The PDK used here is ASAP7 with modified .lib files: the timing, capacitance and power values were changed, while the .lef, .gds and wire RC files are unchanged. All results below are for the modified .lib, and differ from what the original PDK gives.

--- config.mk ---
export PLATFORM = asap7
export DESIGN_NAME = dut_rr_share
export DESIGN_NICKNAME = d
export VERILOG_FILES = /design/src/rtl/dut_rr_share_pkg.sv /design/src/rtl/dut_rr_share_chk.sv /design/src/rtl/dut_rr_share_tag_fifo.sv /design/src/rtl/dut_rr_share.sv
export SDC_FILE = /design/constraint.sdc
export NUM_CORES = 1
export LEC_CHECK = 0
export ABC_AREA = 1
export BC_NLDM_LIB_FILES = /design/modified/asap7sc7p5t_AO_RVT_FF_nldm_211120.lib /design/modified/asap7sc7p5t_INVBUF_RVT_FF_nldm_220122.lib /design/modified/asap7sc7p5t_OA_RVT_FF_nldm_211120.lib /design/modified/asap7sc7p5t_SIMPLE_RVT_FF_nldm_211120.lib /design/modified/asap7sc7p5t_SEQ_RVT_FF_nldm_220123.lib
export BUFFER_PORTS_ARGS = -buffer_cell BUFx2_ASAP7_75t_R
export CAP_MARGIN = 20
export CORE_AREA = 1.2 1.2 18.7 18.9
export CORNER = BC
export CTS_BUF_LIST = BUFx16f_ASAP7_75t_R
export DETAILED_ROUTE_END_ITERATION = 10
export DIE_AREA = 0 0 19.9 20.1
export PLACE_DENSITY = 0.65
export SETUP_SLACK_MARGIN = 20.0
export SLEW_MARGIN = 25
export SYNTH_ARGS = -nofsm -noshare
export SYNTH_HDL_FRONTEND = slang
export SYNTH_SLANG_ARGS = --single-unit
--- constraint.sdc ---
# times in ps, capacitances in fF
create_clock -name clk_i -period 370 [get_ports clk_i]
set_input_delay 37 -clock clk_i [delete_from_list [all_inputs] [get_ports clk_i]]
set_output_delay 37 -clock clk_i [all_outputs]
set_load 0.5 [all_outputs]
--- src/rtl/dut_rr_share_pkg.sv ---
// Shared constants, width helpers and the tag type for the round-robin
// request sharer and its in-order tag FIFO.
package dut_rr_share_pkg;

  localparam int unsigned payload_width_lp = 32'd80;
  localparam int unsigned num_req_lp       = 32'd4;
  localparam int unsigned tag_els_lp       = 32'd4;

  // Bits needed to name one of n items (at least one bit).
  function automatic int unsigned tag_width(input int unsigned n);
    return (n > 32'd1) ? $clog2(n) : 32'd1;
  endfunction

  // Bits needed to hold an occupancy count from 0 to els inclusive.
  function automatic int unsigned count_width(input int unsigned els);
    return $clog2(els + 32'd1);
  endfunction

  localparam int unsigned tag_width_lp = tag_width(num_req_lp);

  typedef logic [tag_width_lp-1:0] tag_t;

endpackage

--- src/rtl/dut_rr_share_chk.sv ---
// Protocol checks for the request sharer.
module dut_rr_share_chk #(
  parameter int unsigned tag_els_p = 4,
  parameter int unsigned cnt_w_p   = 3
) (
  input logic               clk_i,
  input logic               reset_i,
  input logic               dut_v_i,
  input logic               head_v_i,
  input logic [cnt_w_p-1:0] count_i
);

  // A DUT response must always have an issuing requester to return to.
  resp_has_head_a: assert property (@(posedge clk_i) disable iff (reset_i)
    dut_v_i |-> head_v_i);

  // Occupancy never exceeds the tag storage.
  count_in_range_a: assert property (@(posedge clk_i) disable iff (reset_i)
    count_i <= cnt_w_p'(tag_els_p));

endmodule

--- src/rtl/dut_rr_share_tag_fifo.sv ---
// In-order tag FIFO: remembers which requester issued each in-flight
// request so DUT responses can be routed back in issue order.
module dut_rr_share_tag_fifo
  import dut_rr_share_pkg::*;
#(
  parameter int unsigned els_p   = 4,
  parameter int unsigned width_p = 2
) (
  input  logic                            clk_i,
  input  logic                            reset_i,
  input  logic                            push_i,
  input  logic                            pop_i,
  input  logic [width_p-1:0]              data_i,
  output logic [width_p-1:0]              data_o,
  output logic                            full_o,
  output logic                            empty_o,
  output logic [count_width(els_p)-1:0]   count_o
);

  localparam int unsigned ptr_w_lp = tag_width(els_p);
  localparam int unsigned cnt_w_lp = count_width(els_p);
  localparam logic [ptr_w_lp-1:0] last_ptr_lp = ptr_w_lp'(els_p - 32'd1);
  localparam logic [cnt_w_lp-1:0] els_cnt_lp  = cnt_w_lp'(els_p);

  logic [width_p-1:0]  mem_q [els_p];
  logic [ptr_w_lp-1:0] rd_q, rd_d, wr_q, wr_d;
  logic [cnt_w_lp-1:0] cnt_q, cnt_d;
  logic                do_push_s, do_pop_s;

  assign full_o    = (cnt_q == els_cnt_lp);
  assign empty_o   = (cnt_q == '0);
  assign data_o    = mem_q[rd_q];
  assign count_o   = cnt_q;
  // Never overrun or underrun, whatever the caller asks for.
  assign do_push_s = push_i & ~full_o;
  assign do_pop_s  = pop_i & ~empty_o;

  // Next pointers wrap at els_p (not necessarily a power of two); count follows push/pop.
  always_comb begin
    rd_d  = rd_q;
    wr_d  = wr_q;
    cnt_d = cnt_q;
    if (do_push_s) begin
      wr_d = (wr_q == last_ptr_lp) ? '0 : wr_q + ptr_w_lp'(1'b1);
    end else begin
      wr_d = wr_q;
    end
    if (do_pop_s) begin
      rd_d = (rd_q == last_ptr_lp) ? '0 : rd_q + ptr_w_lp'(1'b1);
    end else begin
      rd_d = rd_q;
    end
    case ({do_push_s, do_pop_s})
      2'b10:   cnt_d = cnt_q + cnt_w_lp'(1'b1);
      2'b01:   cnt_d = cnt_q - cnt_w_lp'(1'b1);
      default: cnt_d = cnt_q;
    endcase
  end

  // Pointer and count state; reset empties the FIFO.
  always_ff @(posedge clk_i) begin
    if (reset_i) begin
      rd_q  <= '0;
      wr_q  <= '0;
      cnt_q <= '0;
    end else begin
      rd_q  <= rd_d;
      wr_q  <= wr_d;
      cnt_q <= cnt_d;
    end
  end

  // Tag storage; contents are don't-care while empty, so no reset.
  always_ff @(posedge clk_i) begin
    if (do_push_s) begin
      mem_q[wr_q] <= data_i;
    end
  end

endmodule

--- src/rtl/dut_rr_share.sv ---
// Shares one valid/ready DUT among several requesters: round-robin grant on
// the request side, in-order tag FIFO to route responses back.
module dut_rr_share
  import dut_rr_share_pkg::*;
#(
  parameter int unsigned payload_width_p = 80,
  parameter int unsigned num_req_p       = 4,
  parameter int unsigned tag_els_p       = 4
) (
  input  logic                                 clk_i,
  input  logic                                 reset_i,
  input  logic [num_req_p-1:0]                 req_v_i,
  input  logic [num_req_p*payload_width_p-1:0] req_data_i,
  output logic [num_req_p-1:0]                 req_ready_o,
  output logic                                 dut_v_o,
  output logic [payload_width_p-1:0]           dut_data_o,
  input  logic                                 dut_ready_i,
  input  logic                                 dut_v_i,
  input  logic [payload_width_p-1:0]           dut_data_i,
  output logic                                 dut_ready_o,
  output logic [num_req_p-1:0]                 resp_v_o,
  output logic [payload_width_p-1:0]           resp_data_o,
  input  logic [num_req_p-1:0]                 resp_ready_i
);

  localparam int unsigned tag_w_lp = tag_width(num_req_p);
  localparam int unsigned cnt_w_lp = count_width(tag_els_p);
  localparam logic [tag_w_lp-1:0] last_req_lp = tag_w_lp'(num_req_p - 32'd1);
  localparam logic [tag_w_lp:0]   num_req_w_lp = (tag_w_lp+1)'(num_req_p);

  logic [tag_w_lp-1:0] ptr_q, ptr_d, winner_s, head_s, fifo_head_s;
  logic                any_v_s, tag_full_s, tag_empty_s, head_v_s;
  logic                hs_in_s, hs_out_s, bypass_s, push_s, pop_s;
  logic [cnt_w_lp-1:0] tag_count_s;

  // First valid requester at or after the pointer, wrapping around.
  always_comb begin
    logic [tag_w_lp:0]   sum_v;
    logic [tag_w_lp-1:0] idx_v;
    logic                found_v, hit_v;
    found_v  = 1'b0;
    hit_v    = 1'b0;
    sum_v    = '0;
    idx_v    = '0;
    winner_s = ptr_q;
    for (int k = 0; k < num_req_p; k++) begin
      sum_v    = {1'b0, ptr_q} + (tag_w_lp+1)'(k);
      idx_v    = (sum_v >= num_req_w_lp) ? tag_w_lp'(sum_v - num_req_w_lp) : tag_w_lp'(sum_v);
      hit_v    = ~found_v & req_v_i[idx_v];
      winner_s = hit_v ? idx_v : winner_s;
      found_v  = found_v | hit_v;
    end
  end

  assign any_v_s    = |req_v_i;
  // dut_v_o deliberately ignores dut_ready_i; a full FIFO blocks even if it pops this cycle.
  assign dut_v_o    = ~reset_i & any_v_s & ~tag_full_s;
  assign dut_data_o = req_data_i[winner_s*payload_width_p +: payload_width_p];
  assign hs_in_s    = dut_v_o & dut_ready_i;

  // With an empty FIFO the request being issued now is the head, so a
  // zero-latency DUT can answer in the same cycle.
  assign head_v_s    = ~reset_i & (~tag_empty_s | dut_v_o);
  assign head_s      = tag_empty_s ? winner_s : fifo_head_s;
  assign dut_ready_o = head_v_s & resp_ready_i[head_s];
  assign hs_out_s    = dut_v_i & dut_ready_o;
  assign resp_data_o = dut_data_i;

  // A same-cycle request and response on an empty FIFO never touches storage.
  assign bypass_s = tag_empty_s & hs_in_s & hs_out_s;
  assign push_s   = hs_in_s & ~bypass_s;
  assign pop_s    = hs_out_s & ~tag_empty_s;

  // One-hot grant and response-valid steering.
  always_comb begin
    req_ready_o           = '0;
    resp_v_o              = '0;
    req_ready_o[winner_s] = ~reset_i & any_v_s & dut_ready_i & ~tag_full_s;
    resp_v_o[head_s]      = dut_v_i & head_v_s;
  end

  // Pointer moves past the winner only when a request is accepted.
  always_comb begin
    if (hs_in_s) begin
      ptr_d = (winner_s == last_req_lp) ? '0 : winner_s + tag_w_lp'(1'b1);
    end else begin
      ptr_d = ptr_q;
    end
  end

  // Round-robin pointer register.
  always_ff @(posedge clk_i) begin
    if (reset_i) begin
      ptr_q <= '0;
    end else begin
      ptr_q <= ptr_d;
    end
  end

  dut_rr_share_tag_fifo #(
    .els_p   (tag_els_p),
    .width_p (tag_w_lp)
  ) u_tag_fifo (
    .clk_i   (clk_i),
    .reset_i (reset_i),
    .push_i  (push_s),
    .pop_i   (pop_s),
    .data_i  (winner_s),
    .data_o  (fifo_head_s),
    .full_o  (tag_full_s),
    .empty_o (tag_empty_s),
    .count_o (tag_count_s)
  );

  dut_rr_share_chk #(
    .tag_els_p (tag_els_p),
    .cnt_w_p   (cnt_w_lp)
  ) u_chk (
    .clk_i    (clk_i),
    .reset_i  (reset_i),
    .dut_v_i  (dut_v_i),
    .head_v_i (head_v_s),
    .count_i  (tag_count_s)
  );

endmodule

--- asap7_excerpts/config.mk ---
# From asap7/config.mk (excerpt)
# A value set with ?= is a default, which the design's own settings replace.
export DONT_USE_CELLS          = *x1p*_ASAP7* *xp*_ASAP7*
export DONT_USE_CELLS          += SDF* ICG*
export MIN_ROUTING_LAYER       ?= M2
export MIN_CLK_ROUTING_LAYER   ?= M4
export MAX_ROUTING_LAYER       ?= M7
--- asap7_excerpts/tech.lef ---
# From asap7/lef/asap7_tech_1x_201209.lef (excerpt)
LAYER M1
  TYPE ROUTING ;
  DIRECTION VERTICAL ;
  PITCH 0.036 ;
  WIDTH 0.018 ;
END M1
LAYER M2
  TYPE ROUTING ;
  DIRECTION HORIZONTAL ;
  WIDTH 0.018 ;
  PITCH 0.045 0.036 ;
END M2
LAYER M3
  TYPE ROUTING ;
  DIRECTION VERTICAL ;
  PITCH 0.036 ;
  WIDTH 0.018 ;
END M3
LAYER M4
  TYPE ROUTING ;
  DIRECTION HORIZONTAL ;
  PITCH 0.048 ;
  WIDTH 0.024 ;
END M4
LAYER M5
  TYPE ROUTING ;
  DIRECTION VERTICAL ;
  PITCH 0.048 ;
  WIDTH 0.024 ;
END M5
LAYER M6
  TYPE ROUTING ;
  DIRECTION HORIZONTAL ;
  PITCH 0.064 ;
  WIDTH 0.032 ;
END M6
LAYER M7
  TYPE ROUTING ;
  DIRECTION VERTICAL ;
  PITCH 0.064 ;
  WIDTH 0.032 ;
  TYPE ROUTING ;
  DIRECTION VERTICAL ;
END M7
# From asap7/lef/asap7sc7p5t_28_R_1x_220121a.lef (excerpt)
SITE asap7sc7p5t
  CLASS CORE ;
  SIZE 0.054 BY 0.270 ;
END asap7sc7p5t
--- asap7_excerpts/setRC.tcl ---
# From asap7/setRC.tcl (excerpt)
# Resistance in kohm and capacitance in fF, per um of wire. Final timing uses extracted values instead.
set_layer_rc -layer M2 -resistance 4.62311E-02 -capacitance 1.84542E-01
set_layer_rc -layer M3 -resistance 3.63251E-02 -capacitance 1.53955E-01
set_layer_rc -layer M4 -resistance 2.03083E-02 -capacitance 1.89434E-01
set_layer_rc -layer M5 -resistance 1.93005E-02 -capacitance 1.71593E-01
set_layer_rc -layer M6 -resistance 1.18619E-02 -capacitance 1.76146E-01
set_layer_rc -layer M7 -resistance 1.25311E-02 -capacitance 1.47030E-01
set_wire_rc -signal -resistance 3.23151E-02 -capacitance 1.73323E-01
set_wire_rc -clock -resistance 5.13971E-02 -capacitance 1.44549E-01
--- asap7_excerpts/modified/cells.lib ---
/* modified .lib: these are not the original PDK's values */
/* An excerpt, not the whole library; the values are the modified ones that the flow read. Cells:
   for some kinds of gate, the type with the most instances after synthesis (run 1). Some cells of
   the worst setup path after synthesis (run 1) are included. Delay tables are given for some arcs
   of that path, cut to the rows and columns near its slews and loads. Further tables are examples,
   with their first few index points only. Units and nominal conditions, the same in each file, are
   given once. Other cells, attributes and tables are omitted. */
/* /design/modified/asap7sc7p5t_AO_RVT_FF_nldm_211120.lib (modified) */
library (asap7sc7p5t_AO_RVT_FF_nldm_211120) {
  delay_model : table_lookup;
  capacitive_load_unit (1,ff);
  leakage_power_unit : "1pW";
  time_unit : "1ps";
  voltage_unit : "1V";
  nom_voltage : 0.77;
  lu_table_template (delay_template_7x7_x1) {
    variable_1 : input_net_transition;
    variable_2 : total_output_net_capacitance;
  }
  power_lut_template (power_template_7x7_x1) {
    variable_1 : input_transition_time;
    variable_2 : total_output_net_capacitance;
  }
  cell (AOI21x1_ASAP7_75t_R) {
    area : 0.11664;
    pin (Y) {
      direction : output;
      function : "(!A1 * !B) + (!A2 * !B)";
      max_capacitance : 23.04;
      timing () {
        related_pin : "A2";
        timing_sense : negative_unate;
        timing_type : combinational;
        cell_fall (delay_template_7x7_x1) {
          index_1 ("10, 20, 40");
          index_2 ("0.72, 1.44");
          values ( \
            "4.29606, 5.27778", \
            "5.11934, 6.22908", \
            "6.21711, 7.61434" \
          );
        }
      }
    }
    pin (A1) {
      direction : input;
      capacitance : 1.01663;
      rise_capacitance : 1.00309;
      fall_capacitance : 1.01663;
    }
    pin (A2) {
      direction : input;
      capacitance : 0.893611;
      rise_capacitance : 0.892849;
      fall_capacitance : 0.893611;
    }
    pin (B) {
      direction : input;
      capacitance : 1.01813;
      rise_capacitance : 1.01813;
      fall_capacitance : 1.01609;
    }
  }
  cell (AOI221x1_ASAP7_75t_R) {
    area : 0.20412;
    leakage_power () {
      value : 102.819;
    }
    pin (Y) {
      direction : output;
      function : "(!A1 * !B1 * !C) + (!A1 * !B2 * !C) + (!A2 * !B1 * !C) + (!A2 * !B2 * !C)";
      max_capacitance : 46.08;
      internal_power () {
        related_pin : "C";
        when : "(!A1 * !A2 * !B1 * !B2)";
        rise_power (power_template_7x7_x1) {
          index_1 ("5, 10, 20");
          index_2 ("0.72, 1.44, 2.88");
          values ( \
            "0.388907, 0.393646, 0.397746", \
            "0.379405, 0.384305, 0.386593", \
            "0.378232, 0.381847, 0.386043" \
          );
        }
      }
    }
    pin (A1) {
      direction : input;
      capacitance : 0.800044;
      rise_capacitance : 0.786054;
      fall_capacitance : 0.800044;
    }
    pin (A2) {
      direction : input;
      capacitance : 0.762361;
      rise_capacitance : 0.754178;
      fall_capacitance : 0.762361;
    }
    pin (B1) {
      direction : input;
      capacitance : 0.802008;
      rise_capacitance : 0.789225;
      fall_capacitance : 0.802008;
    }
    pin (B2) {
      direction : input;
      capacitance : 0.768502;
      rise_capacitance : 0.760917;
      fall_capacitance : 0.768502;
    }
    pin (C) {
      direction : input;
      capacitance : 0.78174;
      rise_capacitance : 0.78174;
      fall_capacitance : 0.780776;
    }
  }
}
/* /design/modified/asap7sc7p5t_INVBUF_RVT_FF_nldm_220122.lib (modified) */
library (asap7sc7p5t_INVBUF_RVT_FF_nldm_211120) {
  lu_table_template (delay_template_7x7_x1) {
    variable_1 : input_net_transition;
    variable_2 : total_output_net_capacitance;
  }
  power_lut_template (power_template_7x7_x1) {
    variable_1 : input_transition_time;
    variable_2 : total_output_net_capacitance;
  }
  cell (BUFx2_ASAP7_75t_R) {
    area : 0.0729;
    leakage_power () {
      value : 89.588;
    }
    pin (Y) {
      direction : output;
      function : "A";
      max_capacitance : 92.16;
      internal_power () {
        related_pin : "A";
        rise_power (power_template_7x7_x1) {
          index_1 ("5, 10, 20");
          index_2 ("1.44, 2.88, 5.76");
          values ( \
            "0.394287, 0.412281, 0.431378", \
            "0.382485, 0.398153, 0.416334", \
            "0.372465, 0.383411, 0.39315" \
          );
        }
      }
    }
    pin (A) {
      direction : input;
      capacitance : 0.611665;
      rise_capacitance : 0.611665;
      fall_capacitance : 0.611308;
    }
  }
  cell (BUFx6f_ASAP7_75t_R) {
    area : 0.1458;
    pin (Y) {
      direction : output;
      function : "A";
      max_capacitance : 184.32;
      timing () {
        related_pin : "A";
        timing_sense : positive_unate;
        timing_type : combinational;
        cell_rise (delay_template_7x7_x1) {
          index_1 ("10, 20");
          index_2 ("5.76, 11.52");
          values ( \
            "13.1452, 15.7951", \
            "15.4701, 18.1315" \
          );
        }
      }
    }
    pin (A) {
      direction : input;
      capacitance : 1.41315;
      rise_capacitance : 1.41315;
      fall_capacitance : 1.4094;
    }
  }
  cell (INVx1_ASAP7_75t_R) {
    area : 0.04374;
    leakage_power () {
      value : 33.5947;
    }
    pin (Y) {
      direction : output;
      function : "!A";
      max_capacitance : 46.08;
      timing () {
        related_pin : "A";
        timing_sense : negative_unate;
        timing_type : combinational;
        cell_fall (delay_template_7x7_x1) {
          index_1 ("5, 10");
          index_2 ("0.72, 1.44");
          values ( \
            "4.55275, 6.18743", \
            "5.73312, 7.69861" \
          );
        }
      }
    }
    pin (A) {
      direction : input;
      capacitance : 0.670042;
      rise_capacitance : 0.670004;
      fall_capacitance : 0.670042;
    }
  }
}
/* /design/modified/asap7sc7p5t_OA_RVT_FF_nldm_211120.lib (modified) */
library (asap7sc7p5t_OA_RVT_FF_nldm_211120) {
  lu_table_template (delay_template_7x7_x1) {
    variable_1 : input_net_transition;
    variable_2 : total_output_net_capacitance;
  }
  cell (OAI21x1_ASAP7_75t_R) {
    area : 0.11664;
    leakage_power () {
      value : 104.395;
    }
    pin (Y) {
      direction : output;
      function : "(!A1 * !A2) + (!B)";
      max_capacitance : 46.08;
      timing () {
        related_pin : "A1";
        timing_sense : negative_unate;
        timing_type : combinational;
        cell_rise (delay_template_7x7_x1) {
          index_1 ("5, 10");
          index_2 ("1.44, 2.88, 5.76, 11.52");
          values ( \
            "5.91482, 8.21314, 12.768, 21.8169", \
            "6.82955, 9.13489, 13.6712, 22.7944" \
          );
        }
      }
    }
    pin (A1) {
      direction : input;
      capacitance : 0.978976;
      rise_capacitance : 0.978976;
      fall_capacitance : 0.967687;
    }
    pin (A2) {
      direction : input;
      capacitance : 0.852347;
      rise_capacitance : 0.851312;
      fall_capacitance : 0.852347;
    }
    pin (B) {
      direction : input;
      capacitance : 1.08932;
      rise_capacitance : 1.08883;
      fall_capacitance : 1.08932;
    }
  }
}
/* /design/modified/asap7sc7p5t_SIMPLE_RVT_FF_nldm_211120.lib (modified) */
library (asap7sc7p5t_SIMPLE_RVT_FF_nldm_250407) {
  lu_table_template (delay_template_7x7) {
    variable_1 : input_net_transition;
    variable_2 : total_output_net_capacitance;
  }
  power_lut_template (power_template_7x7) {
    variable_1 : input_transition_time;
    variable_2 : total_output_net_capacitance;
  }
  cell (AND2x2_ASAP7_75t_R) {
    area : 0.08748;
    cell_leakage_power : 130.687;
    leakage_power () {
      value : 130.687;
    }
    pin (Y) {
      direction : output;
      function : "(A * B)";
      max_capacitance : 92.16;
      timing () {
        related_pin : "A";
        timing_sense : positive_unate;
        timing_type : combinational;
        cell_rise (delay_template_7x7) {
          index_1 ("5, 10");
          index_2 ("1.44, 2.88");
          values ( \
            "8.35609, 9.7869", \
            "8.91383, 10.3433" \
          );
        }
      }
    }
    pin (A) {
      direction : input;
      capacitance : 0.480698;
      rise_capacitance : 0.480698;
      fall_capacitance : 0.471101;
    }
    pin (B) {
      direction : input;
      capacitance : 0.490459;
      rise_capacitance : 0.489718;
      fall_capacitance : 0.490459;
    }
  }
  cell (NAND2x1_ASAP7_75t_R) {
    area : 0.08748;
    cell_leakage_power : 81.7855;
    leakage_power () {
      value : 81.7855;
    }
    pin (Y) {
      direction : output;
      function : "(!A) + (!B)";
      max_capacitance : 46.08;
      timing () {
        related_pin : "A";
        timing_sense : negative_unate;
        timing_type : combinational;
        cell_rise (delay_template_7x7) {
          index_1 ("5, 10");
          index_2 ("0.72, 1.44");
          values ( \
            "4.88561, 6.14704", \
            "5.91821, 7.18717" \
          );
        }
      }
    }
    pin (A) {
      direction : input;
      capacitance : 1.14372;
      rise_capacitance : 1.14372;
      fall_capacitance : 1.10803;
    }
    pin (B) {
      direction : input;
      capacitance : 1.14538;
      rise_capacitance : 1.14368;
      fall_capacitance : 1.14538;
    }
  }
  cell (NOR2x1_ASAP7_75t_R) {
    area : 0.08748;
    cell_leakage_power : 55.9649;
    leakage_power () {
      value : 55.9649;
    }
    pin (Y) {
      direction : output;
      function : "(!A * !B)";
      max_capacitance : 46.08;
      internal_power () {
        related_pin : "B";
        rise_power (power_template_7x7) {
          index_1 ("5, 10, 20");
          index_2 ("0.72, 1.44");
          values ( \
            "0.646882, 0.661832", \
            "0.630261, 0.642659", \
            "0.627324, 0.633615" \
          );
        }
      }
    }
    pin (A) {
      direction : input;
      capacitance : 0.936918;
      rise_capacitance : 0.905365;
      fall_capacitance : 0.936918;
    }
    pin (B) {
      direction : input;
      capacitance : 0.949603;
      rise_capacitance : 0.949603;
      fall_capacitance : 0.947918;
    }
  }
  cell (NOR3x1_ASAP7_75t_R) {
    area : 0.16038;
    pin (Y) {
      direction : output;
      function : "(!A * !B * !C)";
      max_capacitance : 46.08;
      timing () {
        related_pin : "B";
        timing_sense : negative_unate;
        timing_type : combinational;
        cell_fall (delay_template_7x7) {
          index_1 ("5, 10");
          index_2 ("0.72, 1.44");
          values ( \
            "4.28725, 5.20465", \
            "5.02399, 5.95165" \
          );
        }
      }
    }
    pin (A) {
      direction : input;
      capacitance : 1.2343;
      rise_capacitance : 1.2343;
      fall_capacitance : 1.23025;
    }
    pin (B) {
      direction : input;
      capacitance : 1.20098;
      rise_capacitance : 1.15861;
      fall_capacitance : 1.20098;
    }
    pin (C) {
      direction : input;
      capacitance : 1.16719;
      rise_capacitance : 1.12021;
      fall_capacitance : 1.16719;
    }
  }
}
/* /design/modified/asap7sc7p5t_SEQ_RVT_FF_nldm_220123.lib (modified) */
library (asap7sc7p5t_SEQ_RVT_FF_nldm_220123) {
  lu_table_template (delay_template_7x7) {
    variable_1 : input_net_transition;
    variable_2 : total_output_net_capacitance;
  }
  cell (DFFHQNx1_ASAP7_75t_R) {
    area : 0.2916;
    leakage_power () {
      value : 296.875;
    }
    pin (QN) {
      direction : output;
      function : "IQN";
      max_capacitance : 46.08;
      timing () {
        related_pin : "CLK";
        timing_sense : non_unate;
        timing_type : rising_edge;
        cell_rise (delay_template_7x7) {
          index_1 ("5, 10, 20");
          index_2 ("1.44, 2.88, 5.76");
          values ( \
            "25.9603, 29.773, 36.1546", \
            "27.0335, 30.8505, 37.2465", \
            "28.8575, 32.6695, 39.0522" \
          );
        }
      }
    }
    pin (CLK) {
      direction : input;
      capacitance : 0.51157;
      rise_capacitance : 0.5071;
      fall_capacitance : 0.51157;
    }
    pin (D) {
      direction : input;
      capacitance : 0.608923;
      rise_capacitance : 0.608923;
      fall_capacitance : 0.606871;
    }
    ff (IQN,IQNN) {
      clocked_on : "CLK";
      next_state : "!D";
    }
  }
}
Results with the modified .lib:
# Word level (Yosys, flattened, before mapping)
# Memory sizes are Yosys's and may differ from the RTL's. A register that Yosys moved wholly into a read port is not among the register bits.
# Index checks and enable logic that the tools add are counted.
# totals
in_bits,412
memories,1
ff_bits,9
mem_bits_rw,8
elab_cells,103
mem_bits_ro,0
out_inout_bits,170
latch_bits,0
# op_classes
shift,1
bitwise,30
reduce_logical,5
eq_ne,6
mux,31
n_lt_le_gt_ge,12
add_sub_neg,12
mul,1
n_div,0
# memory_table
name,words,width,read_ports,rd_ports_with_merged_regs,wr,line,rtl
u_tag_fifo.mem_q,4,2,1,1,1,dut_rr_share_tag_fifo.sv:25,logic [width_p-1:0] mem_q [els_p];
# op_table
operator,count
variable part select 320 x 10 -> 80 bit,1
2-to-1 mux 2 bit,14
AND 1 bit,18
< comparator 2 x 3 -> 1 bit (second input constant),6
binary-select mux 1 bit (select 2 bit),5
greater-or-equal comparator 3 bit (second input constant),3
2-to-1 mux 1 bit,9
AND 4 bit,2
equality test 2 bit (second input constant),4
subtractor 2 x 1 -> 2 bit (second input constant),4
inverter 1 bit,7
adder 2 x 1 -> 2 bit (second input constant),3
adder 2 x 2 -> 3 bit (second input constant),2
case mux 3 bit (2 select lines),1
multiplier 2 x 3 -> 5 bit (second input constant),1
demux 1 bit (select 2 bit),2
greater-or-equal comparator 2 x 1 -> 1 bit (second input constant),2
OR reduction 4 bit,1
adder 2 x 1 -> 3 bit (second input constant),1
adder 3 x 1 -> 3 bit (second input constant),1
equality test 3 bit (second input constant),1
greater-or-equal comparator 2 x 3 -> 1 bit (second input constant),1
logical NOT 3 bit,1
bitwise OR 1 bit,3
4 further kinds,5

# Logic depth before layout (Yosys ltp)
# Gate-level depths: netlist (run 1).
# depth
word_depth,24
depth_mapped,19
ltp_nobuf,18

# Cells and area by module
# Synthesis (run 1) repeated with hierarchy kept, for this count alone.
# unflattened
cells_unflattened,760
area_unflattened_um2,72.521
# modules_own_cells
mod,cells_each,seq_area_each_um2,area_per_inst_um2,instances
dut_rr_share,665,0.583,60.157,1
dut_rr_share_tag_fifo,95,4.957,12.364,1

# Worst setup path after synthesis (run 1)
# No wires, ideal clock.
# synth_timing
path_type,register -> output
start,register ptr_q[0]
end,output dut_data_o[0]
n_path_buf,3
stages_incl_launch_ff,15
arrival_ps,170.7
slack_ps,162.3
required_time_ps,333.0
cell_sequence,DFFHQNx1 BUFx6f BUFx12f AND2x2 NOR3x1 OAI21x1 AOI21x1 NOR2x1 NOR2x1 INVx2 NOR2x1 BUFx2 AO22x1 AOI221x1 INVx1
# synth_via
elab_chain_cells,15
word_cells_on_any_way,37
classes_between,add/sub (7); mul (1); order compare (4); shift (1); mux (16); bitwise (8)
# synth_lines
item,line,rtl
start: declaration,dut_rr_share.sv:31,"logic [tag_w_lp-1:0] ptr_q, ptr_d, winner_s, head_s, fifo_head_s;"
start signal: assignment,dut_rr_share.sv:96,ptr_q <= ptr_d;
adder 2 x 1 -> 3 bit (tied with other cells),dut_rr_share.sv:47,"sum_v = {1'b0, ptr_q} + (tag_w_lp+1)'(k);"
greater-or-equal comparator 3 bit (tied with other cells),dut_rr_share.sv:48,idx_v = (sum_v >= num_req_w_lp) ? tag_w_lp'(sum_v - num_req_w_lp) : tag_w_lp'(sum_v);
2-to-1 mux 2 bit / binary-select mux 1 bit (select 2 bit) (equally long branches),"dut_rr_share.sv:48, dut_rr_share.sv:49",
binary-select mux 1 bit (select 2 bit) / 2-to-1 mux 1 bit (equally long branches),dut_rr_share.sv:49,hit_v = ~found_v & req_v_i[idx_v];
2-to-1 mux 1 bit (implied by the code) / inverter 1 bit (equally long branches),dut_rr_share.sv:49,
AND 1 bit,dut_rr_share.sv:49,
bitwise OR 1 bit,dut_rr_share.sv:51,found_v = found_v | hit_v;
inverter 1 bit,dut_rr_share.sv:49,
AND 1 bit,dut_rr_share.sv:49,
bitwise OR 1 bit,dut_rr_share.sv:51,
inverter 1 bit,dut_rr_share.sv:49,
AND 1 bit,dut_rr_share.sv:49,
2-to-1 mux 2 bit (*),dut_rr_share.sv:50,winner_s = hit_v ? idx_v : winner_s;
multiplier 2 x 3 -> 5 bit (*),dut_rr_share.sv:58,assign dut_data_o = req_data_i[winner_s*payload_width_p +: payload_width_p];
variable part select 320 x 10 -> 80 bit (*),dut_rr_share.sv:58,
end: declaration,dut_rr_share.sv:16,"output logic [payload_width_p-1:0] dut_data_o,"
# Every way passes the cells marked *; elsewhere a longest branch is shown, timed or not. The select of a mux whose other input is x is not followed.

# Worst setup path after layout (run 1)
# layout_timing
start,register ptr_q[1]
end,output dut_data_o[36]
# Same word-level chain as after synthesis.

# Cells and area after synthesis (run 1), for the excerpt's cell types
# synth_cell_usage
cell_type,count,area_um2
BUFx2,114,8.311
INVx1,114,4.986
AOI221x1,80,16.330
NOR2x1,78,6.823
AOI21x1,21,2.449
DFFHQNx1,19,5.540
NOR3x1,17,2.726
OAI21x1,16,1.866
NAND2x1,10,0.875
AND2x2,9,0.787
BUFx6f,1,0.146
types not in the excerpt (19),135,17.204
total,614,68.045

# Slew, load and delay along the worst setup path after synthesis (run 1)
# No wires, ideal clock.
# synth_launch
path_type,register -> output
launch_clk_at_ps,0.0
# synth_arcs
cell_type,arc,edge_in_out,input_transition_ps,output_load_fF,cell_delay_ps
DFFHQNx1,CLK -> QN,rise -> rise,0.0,2.71,28.2
BUFx6f,A -> Y,rise -> rise,17.4,9.69,16.7
BUFx12f,A -> Y,rise -> rise,12.1,8.28,13.3
AND2x2,A -> Y,rise -> rise,7.8,2.32,9.5
NOR3x1,B -> Y,rise -> fall,6.3,0.97,4.8
OAI21x1,A1 -> Y,fall -> rise,7.6,3.77,10.1
AOI21x1,A2 -> Y,rise -> fall,17.0,0.95,5.2
NOR2x1,B -> Y,fall -> rise,6.5,3.04,6.4
NOR2x1,B -> Y,rise -> fall,10.6,5.22,9.3
INVx2,A -> Y,fall -> rise,15.4,6.53,14.8
NOR2x1,A -> Y,rise -> fall,21.5,4.89,11.3
BUFx2,A -> Y,fall -> fall,15.4,3.56,18.0
AO22x1,B1 -> Y,fall -> fall,11.1,0.78,12.3
AOI221x1,C -> Y,fall -> rise,5.3,0.67,5.6
INVx1,A -> Y,rise -> fall,9.8,0.50,5.1
# synth_path_end
arrival_ps,170.7
required_time_ps,333.0
slack_ps,162.3

Results with the modified .lib:
==> results of run 1 <==
power by group:
group,internal [mW],switching (mW)
Sequential,0.192,0.0176
Combinational,0.957,0.679
Clock,0.131,0.0323
Total,1.28,0.728
Yosys cell counts, types with 2 or more instances:
cell,number,area share
OA21x2,6,0.0090
INVx2,3,0.0026
DFFHQNx1,19,0.081
BUFx2,114,0.12
NOR3x2,2,0.0086
AND2x2,9,0.012
NAND2x2,3,0.0064
NOR3x1,17,0.040
INVx4,2,0.0026
AO21x1,13,0.017
AOI21x1,21,0.036
NOR2x1,78,0.10
NOR2x2,12,0.026
AND3x1,4,0.0051
NAND2x1,10,0.013
OAI21x1,16,0.027
INVx1,114,0.073
AO22x1,80,0.15
AOI221x1,80,0.24
metrics by stage:
| step | instance area (µm²) | total power, mW |
|---|---|---|
| after floorplan | 68.0 | 1.28 |
| after global placement | 94.9 | 1.85 |
| after detailed placement | 94.9 | 1.85 |
| after CTS | 95.9 | 2.02 |
| after global routing | 95.9 | 2.09 |
| final | 95.9 | 2.01 |
tightest hold or removal path: stages:
cell and delay, ps:
BUFx2 10, AO21x1 8, AOI21x1 4
how the worst max path moves through the flow:
stage	endpoint	cells after the start	slack, ps
2_1_floorplan	dut_data_o[0]	14	162
6_report	dut_data_o[36]	15	50
3_5_place_dp	dut_data_o[75]	16	78
4_1_cts	dut_data_o[75]	16	52
3_3_place_gp	dut_data_o[75]	16	82
5_1_grt	dut_data_o[2]	15	38
metal layers:
layer	vias up	share of wire	global-route usage
M3	707	0.35	0.137
M5	78	0.11	0.0513
M4	372	0.21	0.0721
M7	-	0.0034	0.00364
M6	14	0.024	0.0231
M2	3547	0.31	0.176
M1	2728	-	-
area by class of cell:
type	count	area, µm²
inverter	119	5.34
clock inverter	1	0.0583
sequential	19	5.54
timing repair buffer	433	32.0
clock buffer	3	0.962
fill	1423	210
tap	130	3.79
multi-input combinational	358	48.2
cells by family after synthesis:
family          after synthesis  share of synthesized area
compound gates              220                      0.491
flops                        19                     0.0814
buf+inv                     237                      0.211
simple gates                138                      0.217
==> reports/results.ini, run 1 <==
[setup_path]
slowest_delay_ps = 47
r2r_slack_ps = 151
crit_family = buffers and inverters
cpMostUsedCell = NOR2x1
setup.worst_path.end_class = primary output
slowest_stage = DFFHQNx1
crit_fanout = 49
arrival_ps = 283
cp.required_ps = 333
rr_worst_depth = 18
path_buf_inv = 5
r2r-end = u_tag_fifo.mem_q[2][0]
cp-startpoint = ptr_q[1]
crit_path_start_kind = flip-flop
cp_cell_sequence = INVx2, NOR2x1, NOR2x1, NOR2x1, NOR2x1, OAI21x1, NOR2x1, NOR2x1, INVx2, NOR2x1, BUFx6f, AO22x1, AOI221x1, INVx1, BUFx2
reg2reg_from = ptr_q[1]
crit_type = flip-flop to primary output

[cells_and_area]
num_antenna_cells = 0
final-instance-count-excl-fill = 1063
final_common_cell = BUFx2
fin_util = 0.313
area_delta_synth_final_pct = 40.9
final_cell_mix = BUFx2 (421), INVx1 (114), AO22x1 (80), AOI221x1 (80), NOR2x1 (78)
drive_above_1_share = 0.512
layout.nets = 1346

[global_route]
grt_max_degree = 50
grt.overflow.total = 0
grt_use_total = 0.0899
grt_pass1_wl_um = 4430
grt_pass1_vias = 7245

[detailed_routing]
wl_per_cell_um = 3.03
m2Wirelength_um = 984
wl_m4_um = 684
viasPerCell = 7.00
wl_m3_um = 1120
detailroute.via_count = 7446
ant_nets = 0
drc = 0
first_pass_iters = 4
wirelength_um = 3220
first_iter_violations = 159

[clock_network]
clk_latency_ps = 26
ctsHtreeMaxLevel = 1
post-cts-setup-buffers = 0
clk_pin_slew_worst_paths_ps = 7
clock-root-buffer = BUFx16f
hold_buffers = 0
cts.sinks = 19
clockBufferDepth = 2
cts-buffers-inserted = 3
cts.repair.resized = 0
cts_tree = built

[logic_synthesis]
synth_seq_cells = 19
ys_seq_area_frac = 0.0814
ys_types = 30
syn_avg_cell_area_um2 = 0.111
synthesis.nets = 1026
yosysWarnings = 1
synthArstFlopShare = 0
synth_cells = 614
synth_flop_cell = DFFHQNx1
synth_area_um2 = 68.0

[worst_hold_path]
holdPathEnd = ptr_q[0]
hold_start = dut_ready_i
hold_class = primary input to flip-flop
hold_depth = 3

[placed_design]
io_buffers = 421
place_congestion = 0.660
pre_cts_ws_ps = 78.0
dp_hpwl_um = 2860
placed_cells = 1059

[timing]
slew_viol_final = 0
slew_headroom = 0.673
worst-slew-pin-transition_ps = 105
rsz0062_at_grt = no
tns_ps = 0
fin_crit_sh = 0.864
setup_viol = 0
skew_ps = 1.16
setup_ws_ps = 50.5
hold_ws_ps = 25.4
max_freq_mhz = 3130
fin_crit_ps = 320
hold_viol_final = 0

[die]
core_area_um2 = 306
start_util = 0.222
rows = 65
dieArea_um2 = 400
die_w_um = 19.9
die_y_um = 20.1
ios = 582

[power]
ir_worst_vdd_mv = 6.82
p_leak_nw = 57.1
power.density_mw_per_mm2 = 21000

[run_status]
status = finished clean

[flow_run]
max_cap_viol_count = 0

No activity file was read; power rests on OpenSTA's default activity.
==> run 2: changes to the inputs <==
--- a/config.mk
+++ b/config.mk
@@ -15,6 +15,7 @@
 export DETAILED_ROUTE_END_ITERATION = 10
 export DIE_AREA = 0 0 19.9 20.1
 export PLACE_DENSITY = 0.65
+export REMOVE_ABC_BUFFERS = 1
 export SETUP_SLACK_MARGIN = 20.0
 export SLEW_MARGIN = 25
 export SYNTH_ARGS = -nofsm -noshare
Results with the modified .lib:
==> run 2 against run 1 <==
  * Core utilization fell by 0.12 points
  * Sequential cell count did not move
  * Wire length rose by 34%
  * Clock skew grew 0.76 ps
  * Via count rose by 1.5%
  * Critical path depth unchanged
  * Die area unchanged
  * Largest cell class unchanged
  * Largest power group unchanged
==> reports/results.ini, run 2 (synthesis results as in run 1) <==
[global_route]
grt_pass1_wl_um = 5550
grt_pass1_vias = 7022
grt.overflow.total = 0
grt_max_degree = 46
grt_use_total = 0.123

[clock_network]
clockBufferDepth = 2
clk_pin_slew_worst_paths_ps = 8
clk_latency_ps = 27
post-cts-setup-buffers = 0
cts_tree = built
ctsHtreeMaxLevel = 1
cts.sinks = 19
cts-buffers-inserted = 3
clock-root-buffer = BUFx16f

[cells_and_area]
layout.nets = 1341
area_delta_synth_final_pct = 40.4
fin_util = 0.312
final_common_cell = BUFx2
final_cell_mix = BUFx2 (421), INVx1 (114), AO22x1 (80), AOI221x1 (80), NOR2x1 (78)
num_antenna_cells = 0
drive_above_1_share = 0.511

[detailed_routing]
first_iter_violations = 77
wl_per_cell_um = 4.08
wl_m4_um = 754
detailroute.via_count = 7556
wirelength_um = 4320
m2Wirelength_um = 864
drc = 0
ant_nets = 0
wl_m3_um = 980
viasPerCell = 7.14
first_pass_iters = 4

[die]
ios = 582
die_y_um = 20.1
die_w_um = 19.9
rows = 65
core_area_um2 = 306
start_util = 0.222
dieArea_um2 = 400

[setup_path]
slowest_delay_ps = 49
crit_path_start_kind = flip-flop
r2r-end = u_tag_fifo.mem_q[0][1]
path_buf_inv = 5
cp_cell_sequence = INVx2, NOR2x1, NOR2x1, NOR2x1, NOR2x1, OAI21x1, NOR2x1, NOR2x1, INVx2, NOR2x1, BUFx6f, AO22x1, AOI221x1, INVx1, BUFx2
r2r_slack_ps = 146
arrival_ps = 287
crit_fanout = 45
rr_worst_depth = 17
slowest_stage = DFFHQNx2
reg2reg_from = ptr_q[0]
cpMostUsedCell = NOR2x1
crit_family = buffers and inverters
setup.worst_path.end_class = primary output
cp.required_ps = 333
crit_type = flip-flop to primary output

[timing]
rsz0062_at_grt = no
slew_viol_final = 0
fin_crit_ps = 324
slew_headroom = 0.736
worst-slew-pin-transition_ps = 84.4
hold_viol_final = 0
hold_ws_ps = 25.1
fin_crit_sh = 0.875
tns_ps = 0
max_freq_mhz = 3090
setup_viol = 0
skew_ps = 1.92

[placed_design]
dp_hpwl_um = 3930
io_buffers = 421
place_congestion = 0.678

[worst_hold_path]
hold_class = primary input to flip-flop
hold_start = dut_ready_i
hold_depth = 3
holdPathEnd = ptr_q[0]

[power]
p_leak_nw = 56.8
power.density_mw_per_mm2 = 20800
ir_worst_vdd_mv = 6.17

[run_status]
status = finished clean

[flow_run]
max_cap_viol_count = 0

==> run 2: cell types whose count changed in the layout (fill, tap and decap cells not counted), sizes merged <==
cell | before | now
BUF | 436 | 431
==> run 2: per-layer routing <==
metal	up-vias	global-route usage	part of all wire
M1	2718	-	-
M2	3548	0.160	0.20
M3	750	0.121	0.23
M4	368	0.0834	0.17
M5	160	0.216	0.30
M6	12	0.114	0.093
M7	-	0	0.00023
==> run 2: cell type report <==
class,instances,area [µm²]
repair buffers,428,31.7
flip-flops and latches,19,5.55
clock buffers,3,0.962
clock inverters,1,0.0583
fillers,1436,211
inverters,119,5.34
well taps,130,3.79
multi-input cells,358,48.2
==> run 2: worst max path at each step <==
| stage | start | end | slack [ps] | depth (start not counted) |
|---|---|---|---|---|
| 2_1_floorplan | ptr_q[0] | dut_data_o[0] | 83 | 12 |
| 3_3_place_gp | ptr_q[0] | dut_data_o[59] | 69 | 15 |
| 3_5_place_dp | ptr_q[0] | dut_data_o[59] | 67 | 15 |
| 4_1_cts | ptr_q[0] | dut_data_o[59] | 38 | 15 |
| 5_1_grt | ptr_q[0] | dut_data_o[14] | 33 | 15 |
| 6_report | ptr_q[0] | dut_data_o[14] | 46 | 15 |
==> run 2: repair_timing <==
item                                    in CTS  in global routing
endpoints found under the setup margin       0                 16
resized for setup                            0                  1
hold buffers                                 0                  0
==> run 2: power breakdown <==
part / internal (mW) / switching [mW] / leakage (nW)
combinational: 0.945 / 0.660 / 49.8
clock: 0.131 / 0.0342 / 1.04
sequential: 0.192 / 0.0199 / 5.93
total: 1.27 / 0.714 / 56.8
==> run 2: per-stage QoR <==
stage          instances  area (µm²)  setup slack [ps]  power [mW]
2_1_floorplan        496        59.0              82.5        1.14
3_3_place_gp        1054        94.5              69.2        1.82
3_5_place_dp        1054        94.5              66.7        1.83
4_1_cts             1058        95.5              37.9        1.99
5_1_grt             1058        95.5              32.8        2.06
6_report            1058        95.5              46.4        1.98
==> run 2: worst reg2reg max path, delay by kind of cell, from the launching register on <==
kind,cells,stage delay [ps]
compound gates,3,45
buf+inv,2,31
simple gates,12,92
flops,1,49
